==> src/rtl/keypad_scanner_pkg.sv <==
// Shared definitions for the keypad scanner: FSM encoding, matrix size and
// the idle (all rows open) value of the registered row sample.
package keypad_scanner_pkg;

  typedef enum logic [1:0] {
    IDLE     = 2'd0,
    DEBOUNCE = 2'd1,
    PRESSED  = 2'd2,
    RELEASE  = 2'd3
  } scan_state_t;

  localparam int NUM_ROWS = 4;
  localparam int NUM_COLS = 4;

  localparam logic [NUM_ROWS-1:0] ROW_RESET = 4'hF;

endpackage

==> src/rtl/keypad_scanner_onehot_enc4.sv <==
// 4-bit one-hot to 2-bit index encoder; valid only when exactly one bit is set.
module onehot_enc4 (
  input  logic [3:0] onehot,
  output logic [1:0] idx,
  output logic       valid
);

  always_comb begin
    idx = 2'd0;
    unique case (onehot)
      4'b0001: idx = 2'd0;
      4'b0010: idx = 2'd1;
      4'b0100: idx = 2'd2;
      4'b1000: idx = 2'd3;
      default: idx = 2'd0;
    endcase
  end

  assign valid = (onehot != 4'd0) && ((onehot & (onehot - 4'd1)) == 4'd0);

endmodule

==> src/rtl/keypad_scanner.sv <==
// Debounced 4x4 keypad scanner driven by an external ring-counter column phase.
//
// state    | meaning
// IDLE     | no key tracked, waiting for any closed contact
// DEBOUNCE | candidate seen, counting consecutive closed visits
// PRESSED  | key accepted, key_held high, waiting for an open visit
// RELEASE  | counting consecutive open visits before dropping key_held
module keypad_scanner
  import keypad_scanner_pkg::*;
#(
  parameter int DEBOUNCE_SCANS = 4
) (
  input  logic                clock,
  input  logic                reset,
  input  logic [NUM_COLS-1:0] col,
  input  logic [NUM_ROWS-1:0] row_n,
  output logic [3:0]          key_code,
  output logic                key_valid,
  output logic                key_held,
  output logic                phase_err
);

  localparam logic [3:0] CNT_DONE = 4'(DEBOUNCE_SCANS);

  logic [NUM_COLS-1:0] col_r;
  logic [NUM_ROWS-1:0] row_r;
  logic                sample_vld;
  scan_state_t         state, state_nxt;
  logic [3:0]          cnt, cnt_nxt;
  logic [3:0]          cand, cand_nxt;
  logic [3:0]          code_nxt;
  logic                valid_nxt, held_nxt;

  logic [1:0] col_idx;
  logic       col_ok;
  logic [1:0] row_idx;
  logic       hit;
  logic       sample_ok;
  logic       cand_col;
  logic       cand_open;
  logic [3:0] cnt_inc;

  onehot_enc4 u_col_enc (
    .onehot (col_r),
    .idx    (col_idx),
    .valid  (col_ok)
  );

  always_comb begin
    row_idx = 2'd0;
    for (int i = NUM_ROWS - 1; i >= 0; i--) begin
      if (!row_r[i]) row_idx = 2'(i);
    end
  end

  // The reset value of col_r is not a real sample, so it must not raise phase_err.
  assign hit       = ~&row_r;
  assign sample_ok = sample_vld & col_ok;
  assign cand_col  = (col_idx == cand[1:0]);
  assign cand_open = row_r[cand[3:2]];
  assign cnt_inc   = cnt + 4'd1;

  always_comb begin
    state_nxt = state;
    cnt_nxt   = cnt;
    cand_nxt  = cand;
    code_nxt  = key_code;
    valid_nxt = 1'b0;
    held_nxt  = key_held;
    if (sample_ok) begin
      unique case (state)
        IDLE: begin
          if (hit) begin
            cand_nxt  = {row_idx, col_idx};
            cnt_nxt   = 4'd1;
            state_nxt = DEBOUNCE;
          end
        end
        DEBOUNCE: begin
          if (cand_col) begin
            if (!cand_open) begin
              cnt_nxt = cnt_inc;
              if (cnt_inc == CNT_DONE) begin
                state_nxt = PRESSED;
                code_nxt  = cand;
                valid_nxt = 1'b1;
                held_nxt  = 1'b1;
              end
            end else begin
              state_nxt = IDLE;
            end
          end
        end
        PRESSED: begin
          if (cand_col && cand_open) begin
            cnt_nxt   = 4'd1;
            state_nxt = RELEASE;
          end
        end
        RELEASE: begin
          if (cand_col) begin
            if (cand_open) begin
              cnt_nxt = cnt_inc;
              if (cnt_inc == CNT_DONE) begin
                state_nxt = IDLE;
                held_nxt  = 1'b0;
              end
            end else begin
              state_nxt = PRESSED;
            end
          end
        end
        default: state_nxt = IDLE;
      endcase
    end
  end

  always_ff @(posedge clock) begin
    if (reset) begin
      col_r      <= '0;
      row_r      <= ROW_RESET;
      sample_vld <= 1'b0;
      state      <= IDLE;
      cnt        <= 4'd0;
      cand       <= 4'd0;
      key_code   <= 4'd0;
      key_valid  <= 1'b0;
      key_held   <= 1'b0;
      phase_err  <= 1'b0;
    end else begin
      col_r      <= col;
      row_r      <= row_n;
      sample_vld <= 1'b1;
      state      <= state_nxt;
      cnt        <= cnt_nxt;
      cand       <= cand_nxt;
      key_code   <= code_nxt;
      key_valid  <= valid_nxt;
      key_held   <= held_nxt;
      phase_err  <= sample_vld & ~col_ok;
    end
  end

endmodule
==> config.mk <==
export PLATFORM = asap7
export DESIGN_NAME = keypad_scanner
export DESIGN_NICKNAME = d
export VERILOG_FILES = /design/src/rtl/keypad_scanner_pkg.sv /design/src/rtl/keypad_scanner_onehot_enc4.sv /design/src/rtl/keypad_scanner.sv
export SDC_FILE = /design/constraint.sdc
export NUM_CORES = 1
export LEC_CHECK = 0
export BUFFER_PORTS_ARGS = -buffer_cell BUFx4_ASAP7_75t_R
export CAP_MARGIN = 20
export CORE_ASPECT_RATIO = 1.5
export CORE_UTILIZATION = 53
export CORNER = TC
export DETAILED_ROUTE_END_ITERATION = 10
export PLACE_DENSITY = 0.77
export SLEW_MARGIN = 10
export SYNTH_ARGS = -nofsm -noshare
export SYNTH_HDL_FRONTEND = slang
export SYNTH_SLANG_ARGS = --single-unit
==> constraint.sdc <==
# times in ps, capacitances in fF
create_clock -name clock -period 290 [get_ports clock]
set_clock_uncertainty 10 [all_clocks]
set_input_delay 87 -clock clock [delete_from_list [all_inputs] [get_ports clock]]
set_output_delay 87 -clock clock [all_outputs]
set_load 5 [all_outputs]
==> results of run 1 <==
[power by group through the flow]
| stage | Sequential (mW) | Combinational (mW) | Clock (mW) |
|---|---|---|---|
| detailed placement | 0.119 | 0.0626 | 0 |
| global route | 0.114 | 0.0683 | 0.0439 |
| CTS | 0.114 | 0.0635 | 0.0408 |
| floorplan | 0.118 | 0.0479 | 0 |
| global placement | 0.119 | 0.0617 | 0 |
| finish | 0.114 | 0.0655 | 0.0406 |
[repair_timing]
item	in CTS	in global routing
endpoints found under the setup margin	2	12
hold endpoints to repair	0	0
setup buffers	3	2
pin swaps	8	7
gates resized for setup	0	2
[worst paths after layout]
kind              cells past startpoint       end     start
setup / recovery                      6  key_held  col_r[2]
hold / removal                        2  col_r[3]    col[3]
setup reg to reg                      6  key_held  col_r[2]
hold reg to reg                       2    cnt[3]    cnt[3]
[cells by family (layout without fill, tap and decap cells)]
group | count (synthesis) | count (layout)
xor gates and xnor gates | 4 | 4
buffers and inverters | 35 | 76
DFF | 26 | 26
and+or+nand+nor | 63 | 63
AOI/OAI and AO/OA | 39 | 39
[metal layers]
layer,track usage (%),up-vias,part of all wire (%)
M1,-,666,-
M2,11.5,833,28
M7,0,-,0
M5,2.97,0,4.2
M3,18.8,70,62
M6,0,0,0
M4,2.19,23,5.9
[registers in the layout, indices dropped and copies added (netlist names)]
register    flops
key_valid       1
row_r           4
state           2
phase_err       1
key_held        1
sample_vld      1
key_code        4
cnt             4
col_r           4
cand            4
[placed cells by master (no fill, tap or decap), types with 6 or more instances in the layout]
| master | n |
|---|---|
| BUFx4 | 16 |
| AND2x2 | 11 |
| DFFHQNx1 | 26 |
| INVx1 | 25 |
| OA211x2 | 8 |
| AND3x1 | 8 |
| AND4x1 | 7 |
| OA21x2 | 6 |
| AO21x1 | 6 |
| BUFx3 | 27 |
| OR3x1 | 9 |
| AOI211x1 | 6 |
[critical path, cell delays in order (launching register included)]
cell and delay [ps]:
DFFHQNx1 67, BUFx6f 26, OR4x1 39, OR3x2 43, AO31x2 33, OR4x1 40, OA211x2 37
[cell type report]
type                    instances  area (um^2)  area share (%)
clock buffers                   3        0.219           0.786
inverters                      27         1.24            4.45
multi-input cells             106         12.7            45.5
flip-flops and latches         26         7.58            27.2
well taps                      58         1.69            6.08
repair buffers                 46         4.43            15.9
[metrics by stage]
step	instances	hold WS, ps
floorplan	167	52.3
global placement	258	61.0
detailed placement	258	62.7
CTS	264	45.6
global route	266	42.4
finish	266	45.8
==> run metrics, run 1 <==
count of maximum capacitance violations 0; die width 7.31 um; Seq cells post-synth 26; Final Cell Area 27.8 um^2; Synth Warn # 1; switching power 64.8 uW; Synth Area per Inst 0.134 um^2; clock latency on the worst-skew pair 50 ps; Peak Freq 3440 MHz; part of the power in the clock network 18.5%; Tmin final 291 ps; Final HPWL DP 333 um; critical path data required time 334 ps; I/O pin count 17; Post-synth top cells 26 x DFFHQNx1, 25 x INVx1, 11 x AND2x2; Final Hold Fails 0; cell area after synthesis 22.4 um^2; Pwr Density 7900 nW/um^2; compound-cell area share of the yosys netlist 25.0%; crit end category register; gr usage total 7.51%; TNS Setup -0.934 ps; slew of the pin with the lowest slew margin 59.7 ps; M3 WL 252 um; final net count 220; pre-CTS WS -1.00 ps; Die H 9.97 um; leakage power 25.5 nW; pin count of the biggest net entering global routing 15; Setup CP Type register to register; die area 72.8 um^2; CTS tree built; drt pass-1 iters 2; Slew headroom 81.3%; WP data arrival 335 ps; post-synthesis simple-gate area fraction 28.6%; area leader, netlist DFFHQNx1; initial DRC count 31; Worst Path Max Fanout 7; Hold Crit Class input pin to register; H-tree depth 1; combinational share of power 29.8%; DRC viols 0; final setup margin -0.934 ps; internal power 155 uW; async set-reset flop share out of synthesis 0%; syn_nets 177; filler instances 217; violated checks negative setup slack; Area contributors post-synth DFFHQNx1 34%, INVx1 4.9%, AOI211x1 4.7%; total number of vias 1592; count leader, synth DFFHQNx1; grt ovf 0; Synth Flop Type DFFHQNx1; CTS sink count 26; TritonCTS Buffers 3; global placement routability congestion 0.512; status finished, violations left; RSZ-0062 raised after global routing yes; Yosys top cell area share 33.8%; DRT M2 WL 115 um; Worst setup SP type register; Setup Viol. Count Final 1; Slew Limit Fails 0; hold_buf cts 0; xor/xnor cell area share of the yosys netlist 2.86%; Core ar. 41.0 um^2; Starting Density 54.7%; Layout area overhead 24.1%; Detail Route Antenna Nets 0; worst vdd ir 3.32 mV; fin util 67.9%; Adder-Cell Fraction of Synth Area 0%; Switching Share 29.5%; global-route wire length before repair 689 um; vias in the first global route 1632; main combinational cell family by area after synthesis simple AND/OR/NAND/NOR gates; Power Total 220 uW; Seq pwr share 51.8%; DR WL M4 24 um; Core Rows 29; placed cell area 27.0 um^2; number of distinct library cells after synthesis 32; WL final 409 um; Reg2Reg Setup Slack -0.9 ps; final period utilization 100%; Port Buf Inserts 16; WL/cell 1.54 um; sequential area share after synthesis 33.8%; Post-Syn Instances 167; diode count 0; layout cell share with drive strength beyond 1 47.6%; Clock Pin Slew Worst Setup and Hold Paths 41 ps; CTS root buf BUFx2; Max Buffers Root-to-Sink 2; Vias/cell 5.98
No activity file was read; power rests on OpenSTA's default activity.
==> run 2, diff against run 1 <==
- CORE_ASPECT_RATIO: 1.5 -> unset
==> run metrics, run 2 (synthesis results as in run 1) <==
status finished, violations left; violated checks negative setup slack; count of maximum capacitance violations 0 (unchanged); M3 Resource Use GR 15.5% (-3.3 points); Min Hold Slack 43.8 ps (-1.95 ps); CTS tree built; clock latency on the worst-skew pair 51 ps (about the same); initial DRC count 39 (+26%); most used cell, CP OR4x1; TNS Setup -22.5 ps (-21.5 ps); critical path data required time 331 ps (-4 ps); DRT M2 WL 143 um (+24%); global-route wire length before repair 658 um (-4.5%); Max Buffers Root-to-Sink 2 (unchanged); Layout area overhead 21.9%; Reg2Reg Setup Slack -9 ps (-8 ps); leakage power 25.1 nW (-1.8%); Critical R2R Capture key_held; worst reg2reg startpoint col_r[1]; TritonCTS Buffers 3 (unchanged); CTS sink count 26 (unchanged); Die H 8.50 um (-15%); WP data arrival 339 ps (+4 ps); grt M2 use 15.0% (+3.4 points); diode count 0 (unchanged); FF-to-FF path depth 7 (+1); grt ovf 0 (unchanged); Post-Place Cells 240 (-7.0%); pre-CTS WS -0.444 ps (+0.560 ps); Vias/cell 6.38 (+6.6%); RSZ-0062 raised after global routing yes; Worst Hold Depth 2 (unchanged); worst-path cell chain BUFx6f -> INVx3 -> OR4x1 -> OR3x2 -> AO31x2 -> OR4x1 -> OA211x2; M3 WL 203 um (-19%); Peak Freq 3350 MHz (-2.6%); I/O pin count 17 (unchanged); worst vdd ir 3.32 mV (-0.15%); Worst setup SP type register; die width 8.50 um (+16%); filler instances 199 (-8.3%); fin util 68.5% (+0.64 points); Port Buf Inserts 16 (unchanged); Core ar. 39.9 um^2 (-2.7%); H-tree depth 1 (unchanged); Hold Crit Class input pin to register; slowest stage cell, crit path DFFHQNx1; Starting Density 56.2% (+1.5 points); Worst Path Max Fanout 7 (unchanged); hold_buf cts 0 (unchanged); crit end category register; pin count of the biggest net entering global routing 16 (+1); die area 72.3 um^2 (-0.72%); CTS root buf BUFx2; WL/cell 1.58 um (+2.8%); busiest grt layer M3; gr usage total 7.23% (-0.28 points); final setup margin -8.80 ps (-7.87 ps); non-filler instance count after layout 250 (-6.0%); Hold Startpoint col[1]; DRC viols 0 (unchanged); Global Route M4 Usage 2.62% (+0.43 points); slew of the pin with the lowest slew margin 58.3 ps (-1.42 ps); Setup Viol. Count Final 6 (+5); Final Hold Fails 0 (unchanged); final net count 215 (-2.3%); drt pass-1 iters 4 (+2); total number of vias 1595 (+0.19%); commonest cells after routing, fill and taps aside 26 x DFFHQNx1, 24 x INVx1, 21 x BUFx3; final period utilization 103% (+2.7 points); Pwr Density 8290 nW/um^2 (+4.8%); vias in the first global route 1562 (-4.3%); Clock Pin Slew Worst Setup and Hold Paths 45 ps (+3 ps); leading cell type in the layout, fill and taps excluded DFFHQNx1; WL final 395 um (-3.4%); Tmin final 299 ps (+7.87 ps); WHS Endpoint col_r[1]; Slew Limit Fails 0 (unchanged); crit path launch col_r[1]; Detail Route Antenna Nets 0 (unchanged); DR WL M4 41 um (+71%); global placement routability congestion 0.490 (-4.3%); Setup CP Type register to register; Slew headroom 81.8% (+0.44 points); Final HPWL DP 299 um (-10%); layout cell share with drive strength beyond 1 47.5% (about the same); Core Rows 23 (-21%); Largest stage delay, worst path 68 ps (about the same)
run 2: through the flow:
stage	area [um^2]	power, mW
3_5_place_dp	26.2	0.179
2_1_floorplan	22.4	0.166
5_1_grt	27.3	0.233
6_report	27.3	0.227
4_1_cts	27.0	0.225
3_3_place_gp	26.2	0.178
run 2: worst max-delay path by stage:
stage          endpoint  cells past startpoint  slack (ps)
2_1_floorplan    cnt[2]                      7         0.8
3_3_place_gp   key_held                      7           4
3_5_place_dp   key_held                      7        -0.4
4_1_cts        key_held                      7          -2
5_1_grt        key_held                      7         -13
6_report       key_held                      7          -9
run 2: repair_timing:
action	4_1_cts	5_1_grt
gates resized for setup	0	4
setup endpoints to repair	7	11
pin swaps	4	7
setup buffers	4	2
run 2: area by class of cell:
cell class                 instances  area, um^2  area share, %
clock buffer                       4       0.335           1.23
sequential                        26        7.58           27.7
multi-input combinational        106        12.8           46.7
inverter                          27        1.25           4.59
tap                               46        1.34           4.91
timing repair buffer              41        4.05           14.8
run 2: layer usage:
metal | up-vias | share of wire [%]
M1 | 657 | -
M2 | 849 | 36
M3 | 82 | 51
M4 | 7 | 10
M5 | 0 | 1.8
M6 | 0 | 0
M7 | - | 0
run 2: where the power goes:
part / total (mW) / internal [mW] / switching [mW]
clock network: 0.0483 / 0.0170 / 0.0313
logic: 0.0644 / 0.0331 / 0.0312
registers: 0.114 / 0.110 / 0.00409
run 2: critical path: cells and delay by family (launching register included):
family	cells	cell delay (ps)
buffers and inverters	2	31
AO/OA/AOI/OAI	2	70
flip-flops	1	68
AND/OR/NAND/NOR	3	118
==> run 3, diff against run 2 <==
- ABC_CLOCK_PERIOD_IN_PS: unset -> 290
- BUFFER_PORTS_ARGS: -buffer_cell BUFx4_ASAP7_75t_R -> unset
- CORE_UTILIZATION: 53 -> 56
- CTS_BUF_LIST: unset -> BUFx8_ASAP7_75t_R BUFx16f_ASAP7_75t_R
- DONT_BUFFER_PORTS: unset -> 1
==> run metrics, run 3 (synthesis results as in run 1) <==
global-route wire length before repair 612 um (-7.0%); Detail Route Antenna Nets 0 (unchanged); Core ar. 38.9 um^2 (-2.5%); crit end category register; TritonCTS Buffers 3 (unchanged); critical path data required time 323 ps (-8 ps); internal power 186 uW (+16%); Worst Path Max Fanout 7 (unchanged); Final HPWL DP 288 um (-3.6%); pre-CTS WS -2.02 ps (-1.57 ps); switching power 65.7 uW (-1.2%); RSZ-0062 raised after global routing yes; vias in the first global route 1409 (-9.8%); WL final 364 um (-7.8%); crit path launch col_r[1]; final period utilization 99.6% (-3.5 points); layout cell share with drive strength beyond 1 41.3% (-6.2 points); total number of vias 1503 (-5.8%); fin util 66.0% (-2.5 points); Global Route M4 Usage 2.38% (-0.24 points); global placement routability congestion 0.496 (+1.3%); final net count 195 (-9.3%); Core Rows 23 (unchanged); part of the power in the clock network 31.5% (+10 points); Worst setup SP type register; H-tree depth 1 (unchanged); leakage power 22.4 nW (-10%); Min Hold Slack 22.5 ps (-21.3 ps); hold_buf cts 0 (unchanged); Slew headroom 81.8% (about the same); drt pass-1 iters 2 (-2); DRC viols 0 (unchanged); Switching Share 26.1% (-3.3 points); die width 8.33 um (-2.1%); WP data arrival 321 ps (-18 ps); Max Buffers Root-to-Sink 2 (unchanged); Reg2Reg Setup Slack 1 ps (+10 ps); worst vdd ir 3.64 mV (+9.7%); combinational share of power 22.9% (-5.5 points); CP Capture Point key_held; Starting Density 57.6% (+1.5 points); pin count of the biggest net entering global routing 16 (unchanged); Seq pwr share 45.6% (-4.7 points); Tmin final 289 ps (-10.0 ps); grt M2 use 15.1% (+0.081 points); WL/cell 1.58 um (+0.17%); status complete, no violations; final setup margin 1.24 ps (+10.0 ps); clock latency on the worst-skew pair 47 ps (-4 ps); Setup Viol. Count Final 0 (-6); Final Hold Fails 0 (unchanged); Vias/cell 6.53 (+2.4%); slew of the pin with the lowest slew margin 58.2 ps (-0.147 ps); initial DRC count 32 (-18%); count of maximum capacitance violations 0 (unchanged); Power Total 252 uW (+11%); CTS sink count 26 (unchanged); Clock Pin Slew Worst Setup and Hold Paths 18 ps (-26 ps); grt ovf 0 (unchanged); Slew Limit Fails 0 (unchanged); Pwr Density 9810 nW/um^2 (+18%); Layout area overhead 14.5%; commonest cells after routing, fill and taps aside 25 x INVx1, 25 x DFFHQNx1, 18 x BUFx3; Peak Freq 3460 MHz (+3.5%); die area 69.3 um^2 (-4.1%); Port Buf Inserts 0 (-16); Hold Crit Class input pin to register; Die H 8.33 um (-2.1%); FF-to-FF path depth 7 (unchanged); I/O pin count 17 (unchanged); Critical R2R Capture key_held; worst reg2reg startpoint col_r[1]; diode count 0 (unchanged); CTS tree built; CTS root buf BUFx8; busiest grt layer M2; M3 Resource Use GR 14.4% (-1.0 points); gr usage total 6.94% (-0.29 points); Setup CP Type register to register
## run 3: cell types whose count changed in the layout (fill, tap and decap cells not counted), moves of 2 or more
cell,before,now
BUFx2,3,0
BUFx4,16,0
BUFx3,21,18
BUFx6f,4,2
BUFx8,0,4
## run 3: worst min path at each step
stage             from  endpoint  slack [ps]  depth (start not counted)
2_1_floorplan  cand[3]   cand[3]          52                          1
3_3_place_gp   cand[3]   cand[3]          54                          1
3_5_place_dp   cand[3]   cand[3]          55                          1
4_1_cts          reset  state[0]          23                          1
5_1_grt          reset  state[0]          23                          1
6_report         reset    cnt[0]          23                          1
## run 3: critical path, stage by stage, from the launching register on
cell      delay [ps]
DFFHQNx1          58
BUFx3             24
XOR2x2            29
AND3x4            28
OR3x1             31
AO31x2            29
OR4x1             37
OA211x2           36
## run 3: metal layers
metal | up-vias | routed length (um)
M1 | 618 | -
M2 | 801 | 141
M3 | 75 | 180
M4 | 9 | 36
M5 | 0 | 6
M6 | 0 | 0
M7 | - | 0
## run 3: power by group through the flow
stage / Combinational [mW] / Clock [mW] / Sequential, mW
2_1_floorplan: 0.0479 / 0 / 0.118
3_3_place_gp: 0.0547 / 0 / 0.118
3_5_place_dp: 0.0553 / 0 / 0.119
4_1_cts: 0.0564 / 0.0800 / 0.115
5_1_grt: 0.0597 / 0.0834 / 0.115
6_report: 0.0576 / 0.0794 / 0.115
## run 3: stage by stage
| step | cell area [um^2] | TNS, ps | instances |
|---|---|---|---|
| after global placement | 24.6 | 0 | 224 |
| after floorplan | 22.4 | 0 | 167 |
| after global routing | 25.7 | -19.0 | 230 |
| after CTS | 25.4 | -2.06 | 229 |
| after detailed placement | 24.6 | -2.02 | 224 |
| final | 25.7 | 0 | 230 |
## run 3: final cells by class
type	count	area, um^2
Inverter	27	1.24
Timing Repair Buffer	21	1.98
Sequential cell	26	7.60
Fill cell	189	13.2
Tap cell	46	1.34
Clock buffer	4	0.700
Multi-Input combinational cell	106	12.8
## run 3: what timing repair did
action / in CTS / in global routing
setup endpoints to repair: 1 / 12
pin swaps: 5 / 7
resized for setup: 1 / 3
setup buffers: 1 / 1
